[src/rtl/inst_queue_pkg.sv]
// Shared types and constants for the fetch/decode front end.
package inst_queue_pkg;

    localparam int XLEN = 32;
    localparam logic [XLEN-1:0] RESET_PC = 32'h3000_0000;

    // One fetched beat as it travels from fetch to decode.
    typedef struct packed {
        logic [XLEN-1:0] pc;
        logic [XLEN-1:0] inst;
        logic            err;
    } inst_beat_t;

    localparam int BEAT_W = $bits(inst_beat_t);

endpackage

[src/rtl/inst_queue_fifo_ram.sv]
// Entry storage for the instruction queue: one write port, one asynchronous read port.
module fifo_ram
    import inst_queue_pkg::*;
#(
    parameter int DEPTH = 4,
    parameter int PTR_W = 2
) (
    input  logic              clock,
    input  logic              wr_en,
    input  logic [PTR_W-1:0]  wr_addr,
    input  logic [BEAT_W-1:0] wr_data,
    input  logic [PTR_W-1:0]  rd_addr,
    output logic [BEAT_W-1:0] rd_data
);

    logic [BEAT_W-1:0] mem [DEPTH];

    // Write the incoming beat into the slot addressed by the write pointer.
    // NOTE: the array has no reset; occupancy lives in the controller's count, so
    // stale contents are never presented and the array can map onto plain storage.
    always_ff @(posedge clock) begin
        if (wr_en) begin
            mem[wr_addr] <= wr_data;
        end
    end

    assign rd_data = mem[rd_addr];

endmodule

[src/rtl/inst_queue.sv]
// Decoupling buffer between fetch and decode: circular FIFO with a one-cycle flush.
module inst_queue
    import inst_queue_pkg::*;
#(
    parameter int DEPTH = 4,
    parameter int PTR_W = 2
) (
    input  logic            clock,
    input  logic            reset,
    input  logic            in_valid,
    output logic            in_ready,
    input  logic [XLEN-1:0] in_pc,
    input  logic [XLEN-1:0] in_inst,
    input  logic            in_err,
    output logic            out_valid,
    input  logic            out_ready,
    output logic [XLEN-1:0] out_pc,
    output logic [XLEN-1:0] out_inst,
    output logic            out_err,
    input  logic            flush,
    output logic [PTR_W:0]  count
);

    localparam logic [PTR_W:0]   FULL_CNT = (PTR_W+1)'(DEPTH);
    localparam logic [PTR_W:0]   CNT_ONE  = (PTR_W+1)'(1);
    localparam logic [PTR_W-1:0] PTR_ONE  = PTR_W'(1);

    logic [PTR_W-1:0]  wr_ptr;
    logic [PTR_W-1:0]  rd_ptr;
    logic              push;
    logic              pop;
    inst_beat_t        wr_beat;
    inst_beat_t        head;
    logic [BEAT_W-1:0] rd_data;

    // Handshake decode and head presentation; full/empty come from count only.
    // NOTE: every output of this block gets a value on every path, so no latch is inferred.
    always_comb begin
        in_ready  = reset && (count != FULL_CNT);
        out_valid = reset && (count != '0);
        push      = in_valid && in_ready && !flush;
        pop       = out_valid && out_ready && !flush;

        wr_beat.pc   = in_pc;
        wr_beat.inst = in_inst;
        wr_beat.err  = in_err;

        head     = out_valid ? inst_beat_t'(rd_data) : '0;
        out_pc   = head.pc;
        out_inst = head.inst;
        out_err  = head.err;
    end

    // Pointer and occupancy update: reset, then flush, then push/pop.
    // NOTE: state registers use non-blocking assignment so every flop samples
    // pre-edge values regardless of statement order.
    always_ff @(posedge clock) begin
        if (!reset) begin
            wr_ptr <= '0;
            rd_ptr <= '0;
            count  <= '0;
        end else if (flush) begin
            wr_ptr <= '0;
            rd_ptr <= '0;
            count  <= '0;
        end else begin
            if (push) begin
                wr_ptr <= wr_ptr + PTR_ONE;
            end
            if (pop) begin
                rd_ptr <= rd_ptr + PTR_ONE;
            end
            case ({push, pop})
                2'b10:   count <= count + CNT_ONE;
                2'b01:   count <= count - CNT_ONE;
                default: count <= count;
            endcase
        end
    end

    fifo_ram #(
        .DEPTH (DEPTH),
        .PTR_W (PTR_W)
    ) u_fifo_ram (
        .clock   (clock),
        .wr_en   (push),
        .wr_addr (wr_ptr),
        .wr_data (wr_beat),
        .rd_addr (rd_ptr),
        .rd_data (rd_data)
    );

endmodule

[config.mk]
export PLATFORM = asap7
export DESIGN_NAME = inst_queue
export DESIGN_NICKNAME = d
export VERILOG_FILES = /design/src/rtl/inst_queue_pkg.sv /design/src/rtl/inst_queue_fifo_ram.sv /design/src/rtl/inst_queue.sv
export SDC_FILE = /design/constraint.sdc
export NUM_CORES = 1
export LEC_CHECK = 0
export BUFFER_PORTS_ARGS = -buffer_cell BUFx4_ASAP7_75t_R
export CAP_MARGIN = 30
export CELL_PAD_IN_SITES_DETAIL_PLACEMENT = 0
export CELL_PAD_IN_SITES_GLOBAL_PLACEMENT = 1
export CORE_ASPECT_RATIO = 0.5
export CORE_UTILIZATION = 35
export CORNER = WC
export CTS_BUF_LIST = BUFx4_ASAP7_75t_R BUFx8_ASAP7_75t_R BUFx16f_ASAP7_75t_R
export DETAILED_ROUTE_END_ITERATION = 12
export GPL_TIMING_DRIVEN = 0
export PLACE_DENSITY_LB_ADDON = 0.08
export SETUP_SLACK_MARGIN = 2.0
export SKIP_LAST_GASP = 1
export SYNTH_ARGS = -nofsm -noshare
export SYNTH_HDL_FRONTEND = slang
export SYNTH_SLANG_ARGS = --single-unit
export TNS_END_PERCENT = 30
[constraint.sdc]
# times in ps, capacitances in fF
create_clock -name clock -period 360 [get_ports clock]
set_clock_uncertainty 20 [all_clocks]
set_input_delay 36 -clock clock [delete_from_list [all_inputs] [get_ports clock]]
set_output_delay 36 -clock clock [all_outputs]
set_load 2 [all_outputs]
==> Word level (Yosys, flattened, before mapping) <==
Memories as Yosys holds them, arrays and structs flattened. A register that Yosys moved wholly into a read port is not among the register bits.
Index checks and enable logic that the tools add are counted.
{ "classes": {"n_addsub": 4, "n_eq_ne": 3, "n_mux": 6, "bitwise_logic": 1, "n_reduce_logical": 10} }
{ "op_table": {"columns": ["cell", "n"], "rows": [
  ["$mux 65", 1],
  ["$logic_and 1x1->1", 6],
  ["$pmux 3 s2", 1],
  ["$add 2x1->2 const B", 2],
  ["$mux 2", 2],
  ["$add 3x1->3 const B", 1],
  ["$ne 3x3->1 const B", 1],
  ["$reduce_bool 3->1", 1],
  ["$sub 3x1->3 const B", 1],
  ["$eq 2x1->1 const B", 1],
  ["$eq 2x2->1 const B", 1],
  ["$mux 1", 2],
  ["$reduce_bool 2->1", 1],
  ["$reduce_or 2->1", 1],
  ["$logic_not 1->1", 1],
  ["$not 1->1", 1]
]} }
{ "word_totals": {"reg_bits": 7, "ramBits": 260, "inputBits": 70, "out_inout_bits": 70, "elab_cells": 28, "mem_count": 1} }
{ "memory_table": {"columns": ["memory", "words", "width", "rd", "rd_clocked_by_memory_dff", "wr", "line", "text"], "rows": [
  ["u_fifo_ram.mem", 4, 65, 1, 1, 1, "inst_queue_fifo_ram.sv:16", "logic [BEAT_W-1:0] mem [DEPTH];"]
]} }

==> Longest topological paths before layout <==
Gate-level depths: netlist of run 1.
{ "logic_depth": {"depth_word": 6, "depth_mapped": 7, "ltp_nobuf": 4} }

==> Hierarchy <==
Synthesis of run 1 repeated with hierarchy kept, for this count alone.
{ "unflattened": {"hier_cells": 1582, "hier_area_um2": 193.593} }
{ "modules_own_cells": {"columns": ["mod", "n_inst", "cells_per_inst", "area_per_inst_um2", "seq_area_each_um2"], "rows": [
  ["fifo_ram", 1, 1444, 179.305, 75.816],
  ["inst_queue", 1, 138, 14.288, 2.041]
]} }

==> Worst setup path before layout of run 1 <==
Ideal clock, no wire load.
{ "synth_timing": {"path_type": "flip-flop to flip-flop", "startpoint": "register wr_ptr[0]", "endpoint": "memory u_fifo_ram.mem[3][14] (netlist name)", "setup_time_ps": 28.3, "arrival_ps": 360.2, "required_time_ps": 311.7, "slack_ps": -48.5, "stages_incl_launch_ff": 7, "path_buffers": 2, "synth_period_minus_slack_ps": 408.5, "path_cell_list": "DFFHQNx1 -> INVx1 -> AND4x1 -> AND3x1 -> BUFx3 -> BUFx2 -> OA21x2"} }
{ "synth_lines": {"columns": ["element", "line", "text"], "rows": [
  ["from (decl)", "inst_queue.sv:28", "logic [PTR_W-1:0] wr_ptr;"],
  ["from (signal assigned)", "inst_queue.sv:68", "wr_ptr <= wr_ptr + PTR_ONE;"],
  ["to (decl)", "inst_queue_fifo_ram.sv:16", null]
]} }
Straight into the memory's write port.

==> summary.md, run 1 <==
| Metric | Value |
|---|---|
| Commonest non-fill, non-tap cell in the layout | `DFFHQNx1_ASAP7_75t_R` |
| Wire per inst | `about 2.8 um` |
| Violated checks | `setup timing` |
| Synth Instances | `1596` |
| Total iterations of the first detailed-routing run | `4` |
| Global routing usage summed across all routing layers | `0.107` |
| Maximum level of the CTS H-tree | `1` |
| Maximum count of clock buffers along a single path | `3` |
| Pin count of the biggest net entering global routing | `25` |
| Clk pin slew, worst setup/hold paths | `26 ps` |
| Standard cell area after detailed placement | `213 um2` |
| Max-cap viol count | `0` |
| Power density relative to cell area | `6520 nW/um2` |
| I/O pin count | `140` |
| First DRT Iteration DRCs | `approximately 400` |
| Critical path arrival | `481 ps` |
| Placeable core area | `around 550 um2` |
| Final count of pins violating max slew | `0` |
| Worst slew margin relative to its limit | `0.634` |
| Combinational family with the most area after synthesis | `compound AO/OA/AOI/OAI gates` |
| Result of the run | `finished, violations left` |
| Count of non-filler cells in the finished layout | `2121` |
| Source-to-sink clock delay at the later pin of the worst-skew pair | `122 ps` |
| Proportion of layout cells with a drive suffix above 1 | `0.418` |
| Shortest period the worst path allows | `537 ps` |
| Area of the mapped netlist | `193 um2` |
| Multi-input gate area in the final layout | `89.0 um2` |
| Mean cell area of the mapped netlist | `roughly 0.12 um2` |
| TritonCTS buffer count | `16` |
| Worst flop-to-flop path startpoint | `count[1]` |
| Placed cells | `1888` |
| Number of flip-flops and latches in the synthesized netlist | `269` |
| Xor/xnor cell area share of the yosys netlist | `0.000831` |
| Largest fanout on the critical path | `10` |
| Final hold violation count | `0` |
| Final worst path period share | `1.49` |
| Fraction of the mapped netlist area in simple logic gates | `0.214` |
| Biggest area contributors in the synthesized netlist | `DFFHQNx1_ASAP7_75t_R (41%), AND4x1_ASAP7_75t_R (10%), AO21x1_ASAP7_75t_R (8.9%)` |
| N_diodes | `0` |
| Last weighted congestion value of the routability-driven placer | `0.559` |
| Cell count of the worst hold path | `4` |
| Commonest cells after routing, fill and taps aside | `DFFHQNx1_ASAP7_75t_R (269), INVx1_ASAP7_75t_R (266), BUFx2_ASAP7_75t_R (265), AO21x1_ASAP7_75t_R (196), AND4x1_ASAP7_75t_R (195)` |
| Type of the worst min-delay path | `input pin to flop` |
| Die outline area | `around 650 um2` |
| Hold EP | `u_fifo_ram.mem[3][0]` |
| Global-route wire length before repair | `8.67 mm` |
| Share of the synthesized area in compound gates (AO/OA/AOI/OAI) | `0.244` |
| Leak | `3.72 uW` |
| IR Drop Worst-Case VDD | `approximately 3500 uV` |
| Die width | `approximately 35 um` |
| Vias in the first global route | `15300` |
| Synthesized-area fraction occupied by adder cells | `0` |
| Required time worst endpoint | `304 ps` |
| Worst hold slack | `3.85 ps` |
| Capture point of the worst reg-to-reg path | `u_fifo_ram.mem[2][39]` |
| Post-route setup slack | `-177 ps` |
| Total of warnings raised by yosys | `1` |
| GR Overflow Total | `0` |
| Synthesis-to-layout area growth | `24.6%` |
| DRC violations left | `0` |
| Height of the die | `18.6 um` |
| Post-detailed-route via-to-cell ratio | `7.88` |
| HP Start | `in_err` |
| Top cell type by total area after synthesis | `DFFHQNx1_ASAP7_75t_R` |
| Via count | `16700` |
| Synthesized Nets | `roughly 1700` |
| Filler instances | `about 2900` |
| Nature of the critical path endpoint | `output pin` |
| Detailed Route WL | `~6 mm` |
| Buffers added on ports | `139` |
| Root buffer cell | `BUFx8_ASAP7_75t_R` |
| Slew at the pin closest to its max-slew limit | `117 ps` |
| Share of the yosys chip area belonging to registers | `0.407` |
| Startpoint kind of the worst setup timing path | `flop` |
| Post-route cell area | `240 um2` |
| Effective utilization at floorplan | `0.353` |
| Dpl ws | `-123 ps` |
| Cell row count | `61` |
| Setup repair after global routing missed its margin | `true` |
| Number of cells traversed by the worst register-to-register path | `8` |
| Area occupied by registers | `78.4 um2` |
| Number of nets still failing antenna checks after routing | `0` |
| Clock sinks | `269` |
| Crit Path Category | `flop to output pin` |
| Share of the synthesized area in the top cell type | `0.407` |
| Clock tree from TritonCTS | `built` |
| DP HPWL | `4.02 mm` |
| Final net count | `just over 2000` |
| Register-to-register setup slack | `-105 ps` |
| Setup-failing EPs final | `334` |
| Cell variety after synth | `24` |
| Fmax | `around 1900 MHz` |
## worst max path at each step
stage | start | to | depth (start not counted)
2_1_floorplan | count[1] | count[0] | 6
6_report | flop | out_pc[31] | 6
3_3_place_gp | flush | u_fifo_ram.mem[0][32] | 7
5_1_grt | flop | out_pc[5] | 6
4_1_cts | flop | out_pc[9] | 6
3_5_place_dp | flush | u_fifo_ram.mem[0][32] | 7
## critical path, stage by stage, from the launching register on
cell and delay, ps:
DFFHQNx1_ASAP7_75t_R 81, BUFx6f_ASAP7_75t_R 43, BUFx6f_ASAP7_75t_R 41, BUFx4f_ASAP7_75t_R 46, OA211x2_ASAP7_75t_R 53, OA21x2_ASAP7_75t_R 41
BUFx4_ASAP7_75t_R 43
## synthesized netlist by cell type, drive strengths merged
| cell | instances |
|---|---|
| AND4 | 196 |
| NOR2 | 1 |
| OAI21 | 2 |
| AND2 | 6 |
| XOR2 | 1 |
| OR5 | 65 |
| AO32 | 1 |
| OA21 | 132 |
| OR4 | 3 |
| AND3 | 10 |
| AOI211 | 2 |
| AOI21 | 4 |
| INV | 270 |
| OR3 | 6 |
| AO21 | 196 |
| NAND2 | 130 |
| DFFHQN | 269 |
| OA211 | 131 |
| BUF | 171 |
## per-stage QoR
step | power [uW] | TNS (ps) | util
2_1_floorplan | 983 | -5331 | -
3_3_place_gp | 1030 | -27007 | 0.390
3_5_place_dp | 1030 | -27705 | 0.390
4_1_cts | 1570 | -29927 | 0.433
5_1_grt | 1610 | -36663 | 0.440
6_report | 1570 | -32984 | 0.440
## flip-flops by register name (all words and copies together), names as in the netlist, named ones only
signal and cells:
count 3, wr_ptr 2, u_fifo_ram.mem 260, rd_ptr 2
## kinds of logic (layout without fill, tap and decap cells)
kind of cell,Yosys count,count (layout)
xor gates and xnor gates,1,1
AOI/OAI and AO/OA,468,468
buffers and inverters,441,813
DFF,269,269
and+or+nand+nor,417,417
## repair_timing
item	4_1_cts	5_1_grt
setup endpoints to repair	333	336
endpoints found under the hold margin	269	0
cloned	3	9
hold buffers	171	0
setup buffers	14	11
gates resized for setup	99	51
pin swaps	2	10
## routing by layer
layer	up-vias	track usage	routed length, um
M1	6292	-	-
M2	9309	0.261	2580
M3	951	0.217	2810
M4	172	0.0210	435
M5	0	0.0181	165
M6	0	0	0
M7	-	0	0
## final cells by class
type,count,area share
Clock inverter,5,0.00146
Inverter,270,0.0495
Clock buffer,22,0.0248
Buffer,171,0.0828
Timing Repair Buffer,345,0.127
Sequential cell,269,0.326
Multi-Input combinational cell,886,0.370
Tap cell,153,0.0186
## power by group
group	switching [uW]	internal, uW	leakage, uW
Clock	254	275	0.132
Combinational	86.0	135	2.87
Sequential	34.2	779	0.718
Note: power is estimated with default switching activity, not from simulation.
==> inputs of run 2 (changes only) <==
Settings changed: CELL_PAD_IN_SITES_DETAIL_PLACEMENT 0 to 1.
==> summary.md, run 2 (synthesis gave the netlist of run 1 again) <==
| Metric | Value |
|---|---|
| Result of the run | `finished, violations left` |
| Violated checks | `setup timing` |
| Via count | `16900 (+1.2%)` |
| Startpoint kind of the worst setup timing path | `flop` |
| IR Drop Worst-Case VDD | `3030 uV (-12%)` |
| Vias in the first global route | `16400 (+6.7%)` |
| Last weighted congestion value of the routability-driven placer | `0.559 (unchanged)` |
| Number of nets still failing antenna checks after routing | `0 (unchanged)` |
| Wire per inst | `2.93 um (+3.5%)` |
| Post-route cell area | `241 um2 (+0.18%)` |
| Switching pwr | `381 uW (+1.8%)` |
| Clock tree from TritonCTS | `built` |
| DP HPWL | `4.19 mm (+4.2%)` |
| GR Overflow Total | `0 (unchanged)` |
| Standard cell area after detailed placement | `213 um2 (unchanged)` |
| Setup-failing EPs final | `333 (-0.30%)` |
| Commonest non-fill, non-tap cell in the layout | `DFFHQNx1_ASAP7_75t_R` |
| Type of the worst min-delay path | `input pin to flop` |
| Power density relative to cell area | `6640 nW/um2 (+1.9%)` |
| Proportion of layout cells with a drive suffix above 1 | `0.417 (-0.000592)` |
| Nature of the critical path endpoint | `output pin` |
| Total power after layout | `1600 uW (+2.1%)` |
| Placeable core area | `546 um2 (unchanged)` |
| Effective utilization at floorplan | `0.353 (unchanged)` |
| Detailed Route WL | `6.20 mm (+3.4%)` |
| Wire length on M4 | `363 um (-17%)` |
| Final net count | `2026 (-0.15%)` |
| Register-to-register setup slack | `-114 ps (-9 ps)` |
| Clock sinks | `269 (unchanged)` |
| Final hold violation count | `0 (unchanged)` |
| Die outline area | `655 um2 (unchanged)` |
| DRC violations left | `0 (unchanged)` |
| Total iterations of the first detailed-routing run | `4 (unchanged)` |
| Final count of pins violating max slew | `0 (unchanged)` |
| Required time worst endpoint | `304 ps (about the same)` |
| Crit path largest cell delay | `83 ps (+2 ps)` |
| Global-route wire length before repair | `9.06 mm (+4.4%)` |
| TritonCTS buffer count | `16 (unchanged)` |
| Slowest library cell on the worst path | `DFFHQNx1_ASAP7_75t_R` |
| Source-to-sink clock delay at the later pin of the worst-skew pair | `124 ps (+2 ps)` |
| Max FFs per register | `260 (unchanged)` |
| N_diodes | `0 (unchanged)` |
| Pin count of the biggest net entering global routing | `25 (unchanged)` |
| Die width | `35.2 um (unchanged)` |
| Leak | `3.70 uW (-0.46%)` |
| Setup repair after global routing missed its margin | `true` |
| Final worst path period share | `1.50 (+0.00539)` |
| Largest fanout on the critical path | `10 (unchanged)` |
| Commonest cells after routing, fill and taps aside | `DFFHQNx1_ASAP7_75t_R (269), INVx1_ASAP7_75t_R (265), BUFx2_ASAP7_75t_R (261), AO21x1_ASAP7_75t_R (196), AND4x1_ASAP7_75t_R (195)` |
| Cell type with the highest occurrence count on the critical path | `BUFx6f_ASAP7_75t_R` |
| M3 wirelength from detailed routing | `3.01 mm (+7.0%)` |
| Area occupied by registers | `78.4 um2 (unchanged)` |
| Root buffer cell | `BUFx8_ASAP7_75t_R` |
| Sum of buffers and inverters on the critical path | `4 (unchanged)` |
| I/O pin count | `140 (unchanged)` |
| Cell row count | `61 (unchanged)` |
| Global routing usage summed across all routing layers | `0.111 (+0.00407)` |
| Setup TNS | `-33529 ps (-545 ps)` |
| Clk pin slew, worst setup/hold paths | `29 ps (+3 ps)` |
| Max-cap viol count | `0 (unchanged)` |
| Crit Path Category | `flop to output pin` |
| Slew at the pin closest to its max-slew limit | `121 ps (+4.06 ps)` |
| Filler instances | `3587 (+24%)` |
| Multi-input gate area in the final layout | `88.9 um2 (-0.13%)` |
| Register with the most flip-flops | `u_fifo_ram.mem` |
| Synthesis-to-layout area growth | `24.9%` |
| Top flop regs | `u_fifo_ram.mem (260), count (3)` |
| Switching share of power | `0.238 (-0.000726)` |
| Fraction of power consumed by sequential logic | `0.509 (-0.011)` |
| Portion of total power attributed to combinational logic | `0.142 (about the same)` |
| M2 Wirelength | `2.64 mm (+2.0%)` |
| Shortest period the worst path allows | `539 ps (+1.94 ps)` |
| Proportion of power drawn by the clock network | `0.349 (+0.011)` |
| Crit-path leading delay family | `buffers and inverters` |
| Maximum level of the CTS H-tree | `1 (unchanged)` |
| Crit-path cells | `BUFx6f -> BUFx6f -> BUFx4f -> OA211x2 -> OA21x2 -> BUFx4` |
| Maximum count of clock buffers along a single path | `3 (unchanged)` |
| Buffers added on ports | `139 (unchanged)` |
| Worst slew margin relative to its limit | `0.621 (-0.0127)` |
| Fmax | `1860 MHz (-0.36%)` |
| Height of the die | `18.6 um (unchanged)` |
| Post-route setup slack | `-179 ps (-1.94 ps)` |
| Critical path arrival | `483 ps (+2 ps)` |
| Internal Pwr Total | `1220 uW (+2.2%)` |
| Post-detailed-route via-to-cell ratio | `7.98 (+1.3%)` |
| First DRT Iteration DRCs | `320 (-21%)` |
-- run 2: final timing paths --
kind	cells past startpoint	from	to
setup / recovery	6	flop	out_pc[31]
hold / removal	4	in_inst[1]	u_fifo_ram.mem[3][2]
setup reg to reg	10	count[0]	u_fifo_ram.mem[0][42]
hold reg to reg	1	u_fifo_ram.mem[0][35]	u_fifo_ram.mem[0][35]
-- run 2: layout make-up --
class / instances / share of cell area
clock inverters: 4 / 0.00121
multi-input cells: 886 / 0.369
inverters: 270 / 0.0495
plain buffers: 170 / 0.0842
well taps: 153 / 0.0185
clock buffers: 24 / 0.0271
flip-flops and latches: 269 / 0.326
repair buffers: 343 / 0.125
-- run 2: metrics by stage --
step	hold WS (ps)	setup slack, ps	std cells	util
floorplan	41.2	-23.8	1596	-
global placement	62.3	-119	1888	0.390
detailed placement	64.6	-125	1888	0.390
CTS	0.0436	-175	2109	0.437
global route	0.0345	-193	2119	0.441
finish	3.71	-179	2119	0.441
-- run 2: per-layer routing --
metal,part of all wire,global-route usage
M2,0.43,0.262
M3,0.49,0.235
M4,0.059,0.0177
M5,0.031,0.0207
M6,0,0
M7,0,0
-- run 2: timing repair --
item,in CTS,in global routing
cloned,4,2
resized for setup,123,41
endpoints found under the setup margin,333,335
setup buffers,20,3
endpoints found under the hold margin,269,6
hold buffers,169,6
pin swaps,4,3
-- run 2: power by group through the flow --
stage / Combinational (uW) / Sequential (uW) / Clock [uW]
after CTS: 226 / 815 / 563
after detailed placement: 195 / 838 / 0
after floorplan: 150 / 834 / 0
after global placement: 193 / 837 / 0
final: 227 / 814 / 559
after global routing: 239 / 817 / 584
-- run 2: worst register-to-register path: stages, from the launching register on --
cell	delay [ps]
DFFHQNx1_ASAP7_75t_R	86
BUFx3_ASAP7_75t_R	40
BUFx6f_ASAP7_75t_R	27
INVx3_ASAP7_75t_R	10
OR3x1_ASAP7_75t_R	31
BUFx2_ASAP7_75t_R	32
BUFx3_ASAP7_75t_R	30
BUFx6f_ASAP7_75t_R	34
BUFx2_ASAP7_75t_R	58
AND4x1_ASAP7_75t_R	56
AO21x1_ASAP7_75t_R	26
==> inputs of run 3 (changes only) <==
Settings changed: PLACE_DENSITY_LB_ADDON 0.08 to 0.12.
==> summary.md, run 3 (synthesis gave the netlist of run 1 again) <==
| Metric | Value |
|---|---|
| Result of the run | `finished, violations left` |
| Violated checks | `setup timing` |
| Wire length on M4 | `415 um (+14%)` |
| N_diodes | `0 (unchanged)` |
| Clock sinks | `269 (unchanged)` |
| Commonest cells after routing, fill and taps aside | `BUFx2_ASAP7_75t_R (278), DFFHQNx1_ASAP7_75t_R (269), INVx1_ASAP7_75t_R (266), AO21x1_ASAP7_75t_R (196), AND4x1_ASAP7_75t_R (195)` |
| Slowest library cell on the worst path | `DFFHQNx1_ASAP7_75t_R` |
| Number of nets still failing antenna checks after routing | `0 (unchanged)` |
| Cell row count | `61 (unchanged)` |
| Maximum count of clock buffers along a single path | `3 (unchanged)` |
| Standard cell area after detailed placement | `213 um2 (unchanged)` |
| TritonCTS buffer count | `16 (unchanged)` |
| Vias in the first global route | `16200 (-0.78%)` |
| Crit-path leading delay family | `buffers and inverters` |
| Synthesis-to-layout area growth | `25.6%` |
| Maximum level of the CTS H-tree | `1 (unchanged)` |
| Post-detailed-route via-to-cell ratio | `7.97 (-0.17%)` |
| DRC violations left | `0 (unchanged)` |
| Area occupied by registers | `78.4 um2 (unchanged)` |
| Worst hold slack | `3.71 ps (+0.00497 ps)` |
| Startpoint kind of the worst setup timing path | `flop` |
| Type of the worst min-delay path | `input pin to flop` |
| Crit-path cells | `BUFx6f -> BUFx12f -> BUFx12f -> NAND2x1 -> OA211x2 -> OA21x2 -> BUFx4` |
| Clk pin slew, worst setup/hold paths | `23 ps (-5 ps)` |
| Max-cap viol count | `0 (unchanged)` |
| Nature of the critical path endpoint | `output pin` |
| Shortest period the worst path allows | `533 ps (-6.02 ps)` |
| Register-to-register setup slack | `-140 ps (-26 ps)` |
| Setup-failing EPs final | `334 (+0.30%)` |
| Die outline area | `655 um2 (unchanged)` |
| IR Drop Worst-Case VDD | `2800 uV (-7.4%)` |
| Final net count | `2049 (+1.1%)` |
| Cell type with the highest occurrence count on the critical path | `BUFx12f_ASAP7_75t_R` |
| Worst slew margin relative to its limit | `0.579 (-0.0424)` |
| Via count | `17000 (+0.63%)` |
| Top flop regs | `u_fifo_ram.mem (260), count (3)` |
| Clock tree from TritonCTS | `built` |
| Number of cells traversed by the worst register-to-register path | `8 (-2)` |
| Detailed Route WL | `6.37 mm (+2.8%)` |
| Largest fanout on the critical path | `10 (unchanged)` |
| Placed cells | `1888 (unchanged)` |
| Capture point of the worst reg-to-reg path | `u_fifo_ram.mem[2][63]` |
| Leak | `3.76 uW (+1.6%)` |
| Effective utilization at floorplan | `0.353 (unchanged)` |
| HP Start | `in_pc[15]` |
| Source-to-sink clock delay at the later pin of the worst-skew pair | `121 ps (-3 ps)` |
| Final hold violation count | `0 (unchanged)` |
| Crit path to | `out_pc[9]` |
| Placeable core area | `546 um2 (unchanged)` |
| Filler instances | `3575 (-0.33%)` |
| Root buffer cell | `BUFx8_ASAP7_75t_R` |
| Commonest non-fill, non-tap cell in the layout | `BUFx2_ASAP7_75t_R` |
| Post-route cell area | `242 um2 (+0.59%)` |
| Height of the die | `18.6 um (unchanged)` |
| Final count of pins violating max slew | `0 (unchanged)` |
| Count of cell instances traversed by the critical path | `7 (+1)` |
| Final worst path period share | `1.48 (-0.0167)` |
| Worst flop-to-flop path startpoint | `count[1]` |
| DP HPWL | `4.19 mm (about the same)` |
| Last weighted congestion value of the routability-driven placer | `0.558 (-0.20%)` |
| Post-route setup slack | `-173 ps (+6.02 ps)` |
| Sum of buffers and inverters on the critical path | `4 (unchanged)` |
| Slew at the pin closest to its max-slew limit | `135 ps (+13.6 ps)` |
| I/O pin count | `140 (unchanged)` |
| Critical path arrival | `477 ps (-6 ps)` |
| Multi-input gate area in the final layout | `89.0 um2 (+0.13%)` |
| Cell count of the worst hold path | `4 (unchanged)` |
| Proportion of layout cells with a drive suffix above 1 | `0.422 (+0.00500)` |
| M3 wirelength from detailed routing | `3.16 mm (+5.1%)` |
| Total iterations of the first detailed-routing run | `4 (unchanged)` |
| Die width | `35.2 um (unchanged)` |
| Setup repair after global routing missed its margin | `true` |
| Max FFs per register | `260 (unchanged)` |
| Dpl ws | `-127 ps (-1.40 ps)` |
| Pin count of the biggest net entering global routing | `23 (-8.0%)` |
| Required time worst endpoint | `304 ps (about the same)` |
| M2 Wirelength | `2.63 mm (-0.27%)` |
| Crit path largest cell delay | `81 ps (-2 ps)` |
| Crit Path Category | `flop to output pin` |
| GR Overflow Total | `0 (unchanged)` |
| Buffers added on ports | `139 (unchanged)` |
| Fmax | `1880 MHz (+1.1%)` |
| First DRT Iteration DRCs | `365 (+14%)` |
| Setup TNS | `-37796 ps (-4267 ps)` |
| Global-route wire length before repair | `9.14 mm (+0.85%)` |
| Register with the most flip-flops | `u_fifo_ram.mem` |
| Count of non-filler cells in the finished layout | `2136 (+0.80%)` |
| Global routing usage summed across all routing layers | `0.112 (+0.00108)` |
| Power density relative to cell area | `6330 nW/um2 (-4.7%)` |
| Wire per inst | `2.98 um (+2.0%)` |
run 3: cell types whose count changed in the layout (fill, tap and decap cells not counted), sizes merged:
| cell | delta |
|---|---|
| INV | -2 |
| BUF | +19 |
run 3: per-stage QoR:
step	total power (uW)	utilization
floorplan	983	-
global placement	1030	0.390
detailed placement	1030	0.390
CTS	1540	0.433
global route	1570	0.444
finish	1530	0.444
run 3: worst min path at each step:
| stage | endpoint | slack [ps] |
|---|---|---|
| after global routing | u_fifo_ram.mem[3][35] | -0.3 |
| final | u_fifo_ram.mem[3][48] | 4 |
| after global placement | u_fifo_ram.mem[0][35] | 64 |
| after CTS | u_fifo_ram.mem[3][48] | 0.02 |
| after detailed placement | u_fifo_ram.mem[0][35] | 64 |
| after floorplan | count[2] | 41 |
run 3: power by group:
part	switching, uW	internal, uW	total [uW]
Sequential	34.3	780	815
Clock	243	246	490
Combinational	89.4	137	230
run 3: metal layers:
layer	up-vias	track usage	part of all wire
M7	-	0	0
M6	0	0	0.00063
M5	2	0.0185	0.026
M3	920	0.240	0.50
M2	9610	0.261	0.41
M1	6327	-	-
M4	167	0.0199	0.065
run 3: repair_timing:
action | 4_1_cts | 5_1_grt
hold endpoints to repair | 269 | 4
endpoints found under the setup margin | 333 | 336
hold buffers | 179 | 4
pin swaps | 2 | 8
cloned | 3 | 13
gates resized for setup | 109 | 63
setup buffers | 16 | 13
run 3: cell type report:
class | count | area share
buffer | 170 | 0.0844
clock buffer | 20 | 0.0223
clock inverter | 2 | 0.000481
inverter | 270 | 0.0491
multi-input combinational | 886 | 0.367
sequential | 269 | 0.324
tap | 153 | 0.0184
timing repair buffer | 366 | 0.134
run 3: worst min-delay path: stages:
cell and delay [ps]:
BUFx2_ASAP7_75t_R 19, BUFx4_ASAP7_75t_R 32, OR5x1_ASAP7_75t_R 28, OA21x2_ASAP7_75t_R 26
